--- config.mk ---
export PLATFORM = ihp-sg13g2
export DESIGN_NAME = uart_tx_fsm_ser_flat
export DESIGN_NICKNAME = d
export VERILOG_FILES = /design/src/rtl/uart_tx_fsm_ser_pkg.sv /design/src/rtl/uart_tx_fsm_ser_if.sv /design/src/rtl/uart_parity_calc.sv /design/src/rtl/uart_tx_fsm_ser.sv /design/src/flat_wrapper.sv
export SDC_FILE = /design/constraint.sdc
export NUM_CORES = 1
export LEC_CHECK = 0
export CORE_MARGIN = 22
export CORE_UTILIZATION = 40
export CTS_BUF_LIST = sg13g2_buf_8
export DETAILED_ROUTE_END_ITERATION = 10
export DONT_BUFFER_PORTS = 1
export SYNTH_ARGS = -nofsm -noshare
export SYNTH_HDL_FRONTEND = slang
export SYNTH_SLANG_ARGS = --single-unit
--- constraint.sdc ---
create_clock -name i_clk -period 1.71 [get_ports i_clk]
set_clock_uncertainty 0.05 [all_clocks]
set_input_delay 0 -clock i_clk [delete_from_list [all_inputs] [get_ports i_clk]]
set_output_delay 0 -clock i_clk [all_outputs]
set_load 0.02 [all_outputs]
--- src/rtl/uart_tx_fsm_ser_pkg.sv ---
// rtl/uart_tx_fsm_ser_pkg.sv - shared state and mux_sel encodings for the UART TX control path
package uart_tx_fsm_ser_pkg;

  localparam int DEF_DATA_WIDTH = 8;

  // Frame walk states
  typedef enum logic [2:0] {
    ST_IDLE   = 3'd0,
    ST_START  = 3'd1,
    ST_DATA   = 3'd2,
    ST_PARITY = 3'd3,
    ST_STOP   = 3'd4
  } state_t;

  // Codes decoded by the downstream registered TX output mux
  localparam logic [1:0] MUX_START = 2'b00;
  localparam logic [1:0] MUX_STOP  = 2'b01;
  localparam logic [1:0] MUX_DATA  = 2'b10;
  localparam logic [1:0] MUX_PAR   = 2'b11;

  // IDLE and STOP both select the stop level so the line rests high
  function automatic logic [1:0] mux_code(input state_t st);
    case (st)
      ST_START:  mux_code = MUX_START;
      ST_DATA:   mux_code = MUX_DATA;
      ST_PARITY: mux_code = MUX_PAR;
      default:   mux_code = MUX_STOP;
    endcase
  endfunction

endpackage

--- src/rtl/uart_tx_fsm_ser_if.sv ---
// rtl/uart_tx_fsm_ser_if.sv - parallel word in / serializer controls out bundle
interface uart_tx_fsm_ser_if #(
  parameter int DATA_WIDTH = 8
);
  logic [DATA_WIDTH-1:0] p_data;
  logic                  data_valid;
  logic                  par_en;
  logic                  par_typ;
  logic [1:0]            mux_sel;
  logic                  ser_data;
  logic                  par_bit;
  logic                  start_bit;
  logic                  stop_bit;
  logic                  busy;

  // Upstream word source
  modport master (
    output p_data, data_valid, par_en, par_typ,
    input  mux_sel, ser_data, par_bit, start_bit, stop_bit, busy
  );

  // Control + serializer stage
  modport slave (
    input  p_data, data_valid, par_en, par_typ,
    output mux_sel, ser_data, par_bit, start_bit, stop_bit, busy
  );
endinterface

--- src/rtl/uart_parity_calc.sv ---
// rtl/uart_parity_calc.sv - combinational parity bit for a data word (shared with RX checker)
module uart_parity_calc #(
  parameter int WIDTH = 8
) (
  input  logic [WIDTH-1:0] i_data,
  input  logic             i_par_typ,
  output logic             o_par_bit
);

  // Even parity is the XOR of all bits; odd parity inverts it
  assign o_par_bit = (^i_data) ^ i_par_typ;

endmodule

--- src/rtl/uart_tx_fsm_ser.sv ---
// rtl/uart_tx_fsm_ser.sv - UART TX frame FSM, shift register and bit counter
module uart_tx_fsm_ser
  import uart_tx_fsm_ser_pkg::*;
#(
  parameter int DATA_WIDTH = DEF_DATA_WIDTH
) (
  input  logic                i_clk,
  input  logic                i_rst_n,
  uart_tx_fsm_ser_if.slave    if_tx
);

  localparam int               CNT_W    = $clog2(DATA_WIDTH);
  localparam logic [CNT_W-1:0] LAST_BIT = CNT_W'(DATA_WIDTH - 1);

  state_t                r_state;
  logic [DATA_WIDTH-1:0] r_shreg;
  logic [CNT_W-1:0]      r_cnt;
  logic                  r_par_en;
  logic                  r_par_bit;
  logic                  r_busy;
  logic                  w_par_bit;

  uart_parity_calc #(
    .WIDTH (DATA_WIDTH)
  ) u_parity (
    .i_data    (if_tx.p_data),
    .i_par_typ (if_tx.par_typ),
    .o_par_bit (w_par_bit)
  );

  // Frame walk: latch the word in IDLE, then start, data bits LSB first, optional parity, stop
  always_ff @(posedge i_clk or negedge i_rst_n) begin
    if (!i_rst_n) begin
      r_state   <= ST_IDLE;
      r_shreg   <= '0;
      r_cnt     <= '0;
      r_par_en  <= 1'b0;
      r_par_bit <= 1'b0;
      r_busy    <= 1'b0;
    end else begin
      case (r_state)
        ST_IDLE: begin
          if (if_tx.data_valid) begin
            r_shreg   <= if_tx.p_data;
            r_par_en  <= if_tx.par_en;
            r_par_bit <= w_par_bit;
            r_busy    <= 1'b1;
            r_state   <= ST_START;
          end
        end
        ST_START: begin
          r_cnt   <= '0;
          r_state <= ST_DATA;
        end
        ST_DATA: begin
          r_shreg <= {1'b0, r_shreg[DATA_WIDTH-1:1]};
          if (r_cnt == LAST_BIT) begin
            r_cnt   <= '0;
            r_state <= r_par_en ? ST_PARITY : ST_STOP;
          end else begin
            r_cnt <= r_cnt + 1'b1;
          end
        end
        ST_PARITY: begin
          r_state <= ST_STOP;
        end
        ST_STOP: begin
          r_busy  <= 1'b0;
          r_state <= ST_IDLE;
        end
        default: begin
          r_busy  <= 1'b0;
          r_state <= ST_IDLE;
        end
      endcase
    end
  end

  assign if_tx.mux_sel   = mux_code(r_state);
  assign if_tx.ser_data  = r_shreg[0];
  assign if_tx.par_bit   = r_par_bit;
  assign if_tx.start_bit = 1'b0;
  assign if_tx.stop_bit  = 1'b1;
  assign if_tx.busy      = r_busy;

endmodule

--- src/flat_wrapper.sv ---
// flat-port wrapper written by rule: the top's interface ports become plain ports
module uart_tx_fsm_ser_flat import uart_tx_fsm_ser_pkg::*;
#(
  parameter int DATA_WIDTH = DEF_DATA_WIDTH
)
  (i_clk, i_rst_n, if_tx_p_data, if_tx_data_valid, if_tx_par_en, if_tx_par_typ, if_tx_mux_sel, if_tx_ser_data, if_tx_par_bit, if_tx_start_bit, if_tx_stop_bit, if_tx_busy);
  uart_tx_fsm_ser_if #(.DATA_WIDTH(DATA_WIDTH)) if_tx_i ();
  input  logic i_clk;
  input  logic i_rst_n;
  input wire logic [$bits(if_tx_i.p_data)-1:0] if_tx_p_data;
  input wire logic [$bits(if_tx_i.data_valid)-1:0] if_tx_data_valid;
  input wire logic [$bits(if_tx_i.par_en)-1:0] if_tx_par_en;
  input wire logic [$bits(if_tx_i.par_typ)-1:0] if_tx_par_typ;
  output wire logic [$bits(if_tx_i.mux_sel)-1:0] if_tx_mux_sel;
  output wire logic [$bits(if_tx_i.ser_data)-1:0] if_tx_ser_data;
  output wire logic [$bits(if_tx_i.par_bit)-1:0] if_tx_par_bit;
  output wire logic [$bits(if_tx_i.start_bit)-1:0] if_tx_start_bit;
  output wire logic [$bits(if_tx_i.stop_bit)-1:0] if_tx_stop_bit;
  output wire logic [$bits(if_tx_i.busy)-1:0] if_tx_busy;
  assign if_tx_i.p_data = if_tx_p_data;
  assign if_tx_i.data_valid = if_tx_data_valid;
  assign if_tx_i.par_en = if_tx_par_en;
  assign if_tx_i.par_typ = if_tx_par_typ;
  assign if_tx_mux_sel = if_tx_i.mux_sel;
  assign if_tx_ser_data = if_tx_i.ser_data;
  assign if_tx_par_bit = if_tx_i.par_bit;
  assign if_tx_start_bit = if_tx_i.start_bit;
  assign if_tx_stop_bit = if_tx_i.stop_bit;
  assign if_tx_busy = if_tx_i.busy;
  uart_tx_fsm_ser #(.DATA_WIDTH(DATA_WIDTH)) u_core (.i_clk(i_clk), .i_rst_n(i_rst_n), .if_tx(if_tx_i));
endmodule
==> results of run 1 <==
## kinds of logic (layout without fill, tap and decap cells)
kind of cell,after synthesis,count (layout)
muxes,15,15
and+or+nand+nor,18,18
buffers and inverters,10,22
xor gates and xnor gates,8,8
AOI/OAI and AO/OA,15,15
other,2,2
DFF,17,17
## registers in the layout, summed over array words and instances (netlist names)
signal	flops
u_core.r_shreg	8
u_core.if_tx.par_bit	1
u_core.if_tx.busy	1
u_core.r_cnt	3
u_core.r_par_en	1
u_core.r_state	3
## layout by cell type (no fill, tap or decap)
| master | count |
|---|---|
| nand2_2 | 1 |
| xnor2_1 | 7 |
| tielo | 1 |
| a22oi_1 | 2 |
| nand4_1 | 1 |
| dlygate4sd3_1 | 4 |
| and2_1 | 1 |
| xor2_1 | 1 |
| nor2b_1 | 4 |
| nor2_1 | 6 |
| mux2_1 | 15 |
| buf_1 | 4 |
| a21o_1 | 1 |
| tiehi | 1 |
| nor2_2 | 1 |
| nand2_1 | 3 |
| nand3_1 | 1 |
| inv_1 | 9 |
| o21ai_1 | 7 |
| a21oi_1 | 5 |
| dfrbpq_1 | 17 |
| buf_8 | 5 |
## metal layers
layer,part of all wire,track usage,up-vias
Metal3,0.46,0.05907,6
Metal5,0,0,-
Metal4,0.011,0,0
Metal2,0.53,0.08915,260
Metal1,-,-,321
## stage by stage
step	setup WS, ns	area, sq um
after global placement	0.6988	1579
after detailed placement	0.6711	1579
after floorplan	0.7613	1597
final	0.6906	1793
after global routing	0.5899	1793
after CTS	0.6726	1778
## area by class of cell
cell class / count / area, sq um / share of cell area
clock buffers: 5 / 117.9 / 0.06579
clock inverters: 3 / 16.33 / 0.009109
inverters: 6 / 32.66 / 0.01822
multi-input cells: 56 / 684.0 / 0.3816
flip-flops and latches: 17 / 832.8 / 0.4646
tie cells: 2 / 14.52 / 0.008097
repair buffers: 8 / 94.35 / 0.05263
## power by group
group          internal [mW]  switching (mW)  total, mW
sequential             0.793           0.102      0.896
clock                  0.220           0.108      0.328
combinational          0.225           0.196      0.420
total                   1.24           0.406       1.64
## how the worst max path moves through the flow
stage               slack (ns)                     endpoint  cells after the start                          start
floorplan                 0.76  u_core.r_cnt[1]$_DFFE_PN0P_                      6  u_core.r_state[1]$_DFFE_PN0P_
global placement          0.70  u_core.r_cnt[1]$_DFFE_PN0P_                      5  u_core.r_state[1]$_DFFE_PN0P_
detailed placement        0.67  u_core.r_cnt[1]$_DFFE_PN0P_                      5  u_core.r_state[1]$_DFFE_PN0P_
CTS                       0.67  u_core.r_cnt[1]$_DFFE_PN0P_                      5  u_core.r_state[1]$_DFFE_PN0P_
global route              0.59  u_core.r_cnt[1]$_DFFE_PN0P_                      5  u_core.r_state[1]$_DFFE_PN0P_
finish                    0.69  u_core.r_cnt[1]$_DFFE_PN0P_                      5  u_core.r_state[1]$_DFFE_PN0P_
==> impl_results.md, run 1 <==
- Top FF cell, synth: dfrbpq_1
- Setup violators final: 0
- Routed wire length: 2626 um
- Cts hold-fix bufs: 4
- Post-Route Utilization: 0.4714
- Kind of cell adding the most delay to the critical path: compound AO/OA/AOI/OAI gates
- CTS H-tree lvls: 2
- Buf/Inv on CP: 1
- Slowest CP cell: o21ai_1
- Synth area leader: dfrbpq_1
- PwrDens: 917.4 mW/mm^2
- Die Ht: 107.2 um
- Simple-gate portion of the synthesized area: 0.09546
- Setup TNS: 0 ns
- Gr usage total: 0.03610
- Post-CTS sizing: 0
- Synth Register Bits: 17
- Final hold viol count: 0
- Placer Congestion: 0.5070
- Main combinational cell family by area after synthesis: multiplexers
- Hold depth: 2
- Detail Route Antenna Nets: 0
- Crit Path Category: reg -> reg
- Origin of the worst min-delay path: if_tx_p_data[2]
- Clock Path Buffers: 2
- Tcrit/Tclk final: 0.5962
- Synth top cells by count: dfrbpq_1, mux2_1, o21ai_1, xnor2_1
- # nets final: 109
- Num CTS Buffers: 5
- Synth top area share: 0.5216
- Starting Density: 0.4198
- Slowest stage delay, CP: 0.31 ns
- Routed WL per cell: 27.07 um
- Die area: 0.01149 sq mm
- Drc violations: 0
- Largest cells by area after synthesis: dfrbpq_1, mux2_1, xnor2_1, o21ai_1, a21oi_1
- Status: finished, final reports clean
- Iteration-0 DRC Markers: 47
- Core ar.: 0.003803 sq mm
- Root Buffer: buf_8
- Vias in the first global route: 606
- Global-route wire length before repair: 4096 um
- Lkg Pwr: 135.3 nW
- R2R depth: 5
- Metal2 Routed Length: 1392 um
- Compound-gate portion of the synthesized area: 0.08973
- Final min period: 1.019 ns
- CTS tree: built
- R2r startpoint: u_core.r_state[1]$_DFFE_PN0P_
- Yosys warns: 1
- Count leader, synth: dfrbpq_1
- Hpwl dp: 1975 um
- Dpl cells: 83
- CTS sink cnt: 17
- Mapped cell area: 0.001597 sq mm
- Cell Rows: 16
- IO Port Bufs: 0
- DR vias/cell: 6.052
- Gr ovfl total: 0
- DR vias: 587
- Sequential share of the synthesized area: 0.5216
- Syn Area/Cell: 18.78 sq um
- Initial antenna violation count: 0
- Slew @ Worst Pin: 0.3572 ns
- Routed wl Metal4: 29 um
- Design Power: 1.645 mW
- Post-CTS setup buffers: 0
- Fill cells: 227
- Hold_ws: 0.03438 ns
- Max-slew headroom: 0.8576
- # Taps: 0
- Post-Layout Cell Count: 97
- WL Metal3: 1204 um
- Fmax: 0.9809 GHz
- Reg2Reg Setup Slack: 0.69 ns
- CP endpoint kind: register
- CP required: 1.67 ns
- Multiplexer area fraction after synthesis: 0.1705
- Length of the first detailed-routing pass in iterations: 4
- Max Cap Viol: 0
- Ant diodes: 0
- RSZ-0062 raised after global routing: no
- Max-fanout violation count: 0
- Top cell by count, worst path: o21ai_1
- Clock transition at path regs: 0.02 ns
- Die width: 107.2 um
- Fin. max-slew vios: 0
- Largest net degree at the start of global routing: 18
- CP Max Fanout: 6
- # IOs: 20
- Xor-xnor portion of the synthesized cell area: 0.07273
- Layout area overhead: 12.27%
- Worst Path Arrival: 0.98 ns
- Worst reg2reg endpoint: u_core.r_cnt[1]$_DFFE_PN0P_
- Syn Inst Count: 85
- Setup crit start kind: register
- Synth unique cells: 21
- Syn_nets: 98
- VDD IR max: 0.005111 V
- Hold Crit Endpoint: u_core.r_shreg[2]$_DFFE_PN0P_
- Share of cells above drive strength 1: 0.07216
- Hold Crit Class: in -> reg
- Clock latency on the worst-skew pair: 0.14 ns
- Critical-path cell list: inv_1, nor2_1, o21ai_1, o21ai_1, o21ai_1
Power figures use the tool's default switching activity.
==> inputs of run 2 (changes only) <==
ABC_AREA = 1   (was unset)
clock period = 0.95 ns   (was 1.71 ns; I/O delays follow)
==> run 2 against run 1 <==
Net effect:
- sequential share of layout area decreased by 4.4 points
- critical endpoint is now u_core.r_shreg[1]$_DFFE_PN0P_
- worst setup slack got worse by 0.68 ns
- first-iteration DRC count decreased by 11%
- power increased by 97%
- register-to-register slack got worse by 0.68 ns
- combinational power increased by 150%
- clock-buffer cell count unchanged
- final area increased by 11%
- non-clock buffer count increased by 14
- routed wire length increased by 11%
- critical path type unchanged
==> impl_results.md, run 2 <==
- Status: finished, final reports clean
- Cell Rows: 16
- Syn Inst Count: 109
- Placer Congestion: 0.5188
- Gr usage total: 0.03483
- Post-Layout Cell Count: 135
- Root Buffer: buf_8
- Reg2Reg Setup Slack: 0.009 ns
- DP Area: 0.001687 sq mm
- Design Power: 3.242 mW
- WL Metal3: 1360 um
- CTS tree: built
- Mapped cell area: 0.001657 sq mm
- Slew @ Worst Pin: 0.1994 ns
- PwrDens: 1630 mW/mm^2
- Setup TNS: 0 ns
- Synth area leader: dfrbpq_1
- R2R depth: 8
- IO Port Bufs: 0
- Routed wl Metal4: 31 um
- Detail Route Antenna Nets: 0
- Clock Path Buffers: 2
- Synth top cells by count: nand2_1, o21ai_1, dfrbpq_1
- Syn_nets: 122
- CTS H-tree lvls: 2
- Starting Density: 0.4290
- Routed WL per cell: 21.51 um
- Largest cells by area after synthesis: dfrbpq_1, o21ai_1, nand2_1, nand2b_1, xnor2_1
- Hold depth: 3
- Most common cell after layout, fill and taps aside: o21ai_1
- CTS sink cnt: 17
- CP required: 0.90 ns
- Max-fanout violation count: 0
- RSZ-0062 raised after global routing: yes
- Synth top area share: 0.5028
- Hpwl dp: 2174 um
- Hold Crit Class: in -> reg
- Crit Path Category: reg -> reg
- Global-route wire length before repair: 4464 um
- Top FF cell, synth: dfrbpq_1
- Largest regs: u_core.r_shreg (8), u_core.r_cnt (3), u_core.r_state (3)
- Syn Area/Cell: 15.20 sq um
- Routed wire length: 2904 um
- Origin of the worst min-delay path: if_tx_p_data[2]
- Max Cap Viol: 0
- R2r startpoint: u_core.r_state[0]$_DFFE_PN0P_
- Ant diodes: 0
- Yosys warns: 1
- Count leader, synth: nand2_1
- Die area: 0.01174 sq mm
- # IOs: 20
- Worst reg2reg endpoint: u_core.r_shreg[1]$_DFFE_PN0P_
- Setup crit start kind: register
- Largest net degree at the start of global routing: 18
- Gr ovfl total: 0
- Fill cells: 230
- DR vias/cell: 5.541
- FF/Latch Area: 836.4 sq um
- Hold Crit Endpoint: u_core.r_shreg[2]$_DFFE_PN0P_
- Synth unique cells: 21
- Sequential share of the synthesized area: 0.5028
- Drc violations: 0
- Fin. max-slew vios: 0
- Layout area overhead: 20.04%
- Metal2 Routed Length: 1512 um
- Die Ht: 108.4 um
- Worst Path Arrival: 0.89 ns
- Num CTS Buffers: 5
- Die width: 108.4 um
- Length of the first detailed-routing pass in iterations: 4
- Post-Route Utilization: 0.5150
- Setup violators final: 0
- Fmax: 1.063 GHz
- Multi-input combinational cell area: 727.6 sq um
- Lkg Pwr: 128.3 nW
- Core ar.: 0.003861 sq mm
- CP endpoint kind: register
- Iteration-0 DRC Markers: 42
- Vias in the first global route: 743
- Commonest cells after routing, fill and taps aside: o21ai_1, nand2_1, dfrbpq_1
- Max-slew headroom: 0.9205
- Max reg flops: 8
- Final hold viol count: 0
- Initial antenna violation count: 0
- Synth Register Bits: 17
- Dpl cells: 114
- Final min period: 0.9409 ns
- Share of cells above drive strength 1: 0.1926
- Tcrit/Tclk final: 0.9904
- # nets final: 147
- VDD IR max: 0.01842 V
- Post-route design area: 0.001989 sq mm
- DR vias: 748
- Clock transition at path regs: 0.03 ns
- Register with the most flip-flops: u_core.r_shreg
- CP Max Fanout: 7
- # Taps: 0
- Clock latency on the worst-skew pair: 0.14 ns
run 2: cell count changes after synthesis, sizes merged, moves of 3 or more:
| cell | delta |
|---|---|
| nand2b | +8 |
| o21ai | +14 |
| nand2 | +20 |
| inv | +3 |
| a21oi | -3 |
| mux2 | -15 |
run 2: layer usage:
layer   up-vias  global-route usage  share of wire
Metal1      410                   -              -
Metal3       10             0.05904           0.47
Metal5        -                   0              0
Metal4        0                   0          0.011
Metal2      328             0.08317           0.52
run 2: final cells by class:
class                      count  share of cell area
multi-input combinational     77              0.3659
sequential                    17              0.4206
inverter                       9             0.02646
clock buffer                   5             0.05931
clock inverter                 3            0.008212
timing repair buffer          22              0.1122
tie                            2            0.007299
run 2: worst max-delay path by stage:
stage | from | endpoint | cells after the start | slack [ns]
4_1_cts | u_core.r_state[0]$_DFFE_PN0P_ | u_core.r_shreg[1]$_DFFE_PN0P_ | 8 | 0.0007
3_3_place_gp | u_core.r_state[0]$_DFFE_PN0P_ | u_core.r_shreg[1]$_DFFE_PN0P_ | 8 | 0.05
5_1_grt | u_core.r_state[0]$_DFFE_PN0P_ | u_core.r_shreg[1]$_DFFE_PN0P_ | 8 | -0.05
2_1_floorplan | u_core.r_state[2]$_DFFE_PN0P_ | u_core.r_cnt[2]$_DFFE_PN0P_ | 6 | 0.02
6_report | u_core.r_state[0]$_DFFE_PN0P_ | u_core.r_shreg[1]$_DFFE_PN0P_ | 8 | 0.009
3_5_place_dp | u_core.r_state[2]$_DFFE_PN0P_ | u_core.r_shreg[3]$_DFFE_PN0P_ | 8 | -0.01
run 2: repair_timing:
item                                    4_1_cts  5_1_grt
setup buffers                                 4        3
gates resized for setup                       1       13
endpoints found under the hold margin        20        0
hold buffers                                  4        0
gates cloned                                  0        0
endpoints found under the setup margin        6       20
pin swaps                                     1        3
run 2: metrics by stage:
stage | worst slack [ns] | hold WS, ns
finish | 0.009076 | 0.01330
global placement | 0.04910 | 0.05390
global route | -0.05479 | 0.02314
floorplan | 0.01680 | 0.04701
detailed placement | -0.01371 | 0.05773
CTS | 0.0006741 | 0.01402
run 2: cell families after synthesis:
logic type	after synthesis	synth area share
buf+inv	13	0.06243
xor+xnor	8	0.07010
other cells	2	0.008763
flops	17	0.5028
compound gates	25	0.1391
simple gates	44	0.2169
run 2: report_power, final:
part           switching (mW)  internal, mW
Clock                   0.199         0.396
Sequential              0.171          1.45
Combinational           0.588         0.439
run 2: critical path, cell delays in order, from the launching register on:
cell      delay [ns]
dfrbpq_2        0.19
nor2_2          0.10
nand2_2         0.09
nor2_2          0.08
inv_2           0.04
nand2_2         0.06
buf_8           0.09
nand2_2         0.05
o21ai_1         0.05
==> inputs of run 3 (changes only) <==
ABC_AREA = 0   (was 1)
==> run 3 against run 2 <==
Net effect:
- global-route usage rose by 0.13 points
- final cell count fell by 24%
- critical path type is now reg -> out
- core utilization decreased by 3.0 points
==> impl_results.md, run 3 (same netlist as run 1, synthesis figures left out) <==
- Status: finished, final reports clean
- CP Max Fanout: 4
- Largest net degree at the start of global routing: 18
- Lkg Pwr: 132.8 nW
- Max Cap Viol: 0
- Fin. max-slew vios: 0
- Post-route design area: 0.001843 sq mm
- Register with the most flip-flops: u_core.r_shreg
- Commonest cells after routing, fill and taps aside: dfrbpq_1, mux2_1, inv_1
- Gr usage total: 0.03610
- CTS sink cnt: 17
- Clock Path Buffers: 2
- Setup crit start kind: register
- Design Power: 3.041 mW
- Die area: 0.01149 sq mm
- Ant diodes: 0
- Multi-input combinational cell area: 684.0 sq um
- Setup violators final: 0
- Placer Congestion: 0.5025
- Hold Crit Class: in -> reg
- Root Buffer: buf_8
- Length of the first detailed-routing pass in iterations: 4
- # IOs: 20
- Clock latency on the worst-skew pair: 0.14 ns
- Drc violations: 0
- Post-CTS setup buffers: 0
- Max reg flops: 8
- Iteration-0 DRC Markers: 50
- Reg2Reg Setup Slack: 0.07 ns
- Max-fanout violation count: 0
- CP required: 0.90 ns
- VDD IR max: 0.01279 V
- Gr ovfl total: 0
- Initial antenna violation count: 0
- Most common cell after layout, fill and taps aside: dfrbpq_1
- Tcrit/Tclk final: 0.9310
- PwrDens: 1650 mW/mm^2
- Slew @ Worst Pin: 0.1633 ns
- RSZ-0062 raised after global routing: no
- Final hold viol count: 0
- Worst Path Arrival: 0.83 ns
- Routed WL per cell: 26.52 um
- FF/Latch Area: 834.6 sq um
- # Taps: 0
- CP endpoint kind: output pin
- Starting Density: 0.4198
- Cell Rows: 16
- Crit Path Category: reg -> out
- DR vias/cell: 6.010
- Post-Route Utilization: 0.4847
- Final min period: 0.8844 ns
- Fmax: 1.131 GHz
- Core ar.: 0.003803 sq mm
- Routed wire length: 2705 um
- Layout area overhead: 15.45%
- Vias in the first global route: 689
- Clock transition at path regs: 0.03 ns
- # nets final: 114
- Setup TNS: 0 ns
- Max-slew headroom: 0.9349
- Largest regs: u_core.r_shreg (8), u_core.r_cnt (3), u_core.r_state (3)
- Hpwl dp: 2065 um
- Num CTS Buffers: 5
- CTS H-tree lvls: 2
- Share of cells above drive strength 1: 0.1176
- Hold_ws: 0.03591 ns
- Detail Route Antenna Nets: 0
- Fill cells: 228
- DR vias: 613
- Die Ht: 107.2 um
- Global-route wire length before repair: 4240 um
- DP Area: 0.001622 sq mm
- Die width: 107.2 um
- CTS tree: built
- IO Port Bufs: 0
-- run 3: worst max-delay path: stages, from the launching register on --
cell and delay [ns]:
dfrbpq_1 0.20, buf_1 0.11, nor2_1 0.06, o21ai_1 0.16, buf_1 0.17
-- run 3: final timing paths --
check                                              start                            end  depth (start not counted)
setup / recovery           u_core.r_state[0]$_DFFE_PN0P_               if_tx_mux_sel[0]                          4
hold / removal                           if_tx_p_data[0]  u_core.r_shreg[0]$_DFFE_PN0P_                          2
setup reg to reg           u_core.r_state[0]$_DFFE_PN0P_  u_core.r_shreg[4]$_DFFE_PN0P_                          5
hold reg to reg              u_core.r_cnt[1]$_DFFE_PN0P_    u_core.r_cnt[1]$_DFFE_PN0P_                          1
max in group asynchronous                        i_rst_n  u_core.r_shreg[0]$_DFFE_PN0P_                          3
min in group asynchronous                        i_rst_n  u_core.r_state[1]$_DFFE_PN0P_                          1
-- run 3: area by class of cell --
| type | count | share of cell area |
|---|---|---|
| tie | 2 | 0.007874 |
| timing repair buffer | 13 | 0.07776 |
| inverter | 6 | 0.01772 |
| clock buffer | 5 | 0.06398 |
| multi-input combinational | 56 | 0.3711 |
| sequential | 17 | 0.4528 |
| clock inverter | 3 | 0.008858 |
-- run 3: per-stage QoR --
step / setup WS [ns] / instances
after floorplan: 0.001337 / 85
after global placement: 0.05584 / 88
after detailed placement: 0.02303 / 88
after CTS: 0.01154 / 100
after global routing: 0.007642 / 102
final: 0.06555 / 102
-- run 3: repair_timing --
item                                    4_1_cts  5_1_grt
endpoints found under the setup margin        0       17
hold buffers                                  4        0
hold endpoints to repair                     20        0
gates resized for setup                       0        4
-- run 3: per-layer routing --
| metal | routed length [um] | global-route usage | up-vias |
|---|---|---|---|
| Metal2 | 1496 | 0.08915 | 275 |
| Metal1 | - | - | 330 |
| Metal4 | 13 | 0 | 0 |
| Metal3 | 1195 | 0.05907 | 8 |
| Metal5 | 0 | 0 | - |
-- run 3: where the power goes --
part / switching (mW) / internal [mW]
clock network: 0.201 / 0.396
registers: 0.173 / 1.43
logic: 0.387 / 0.453
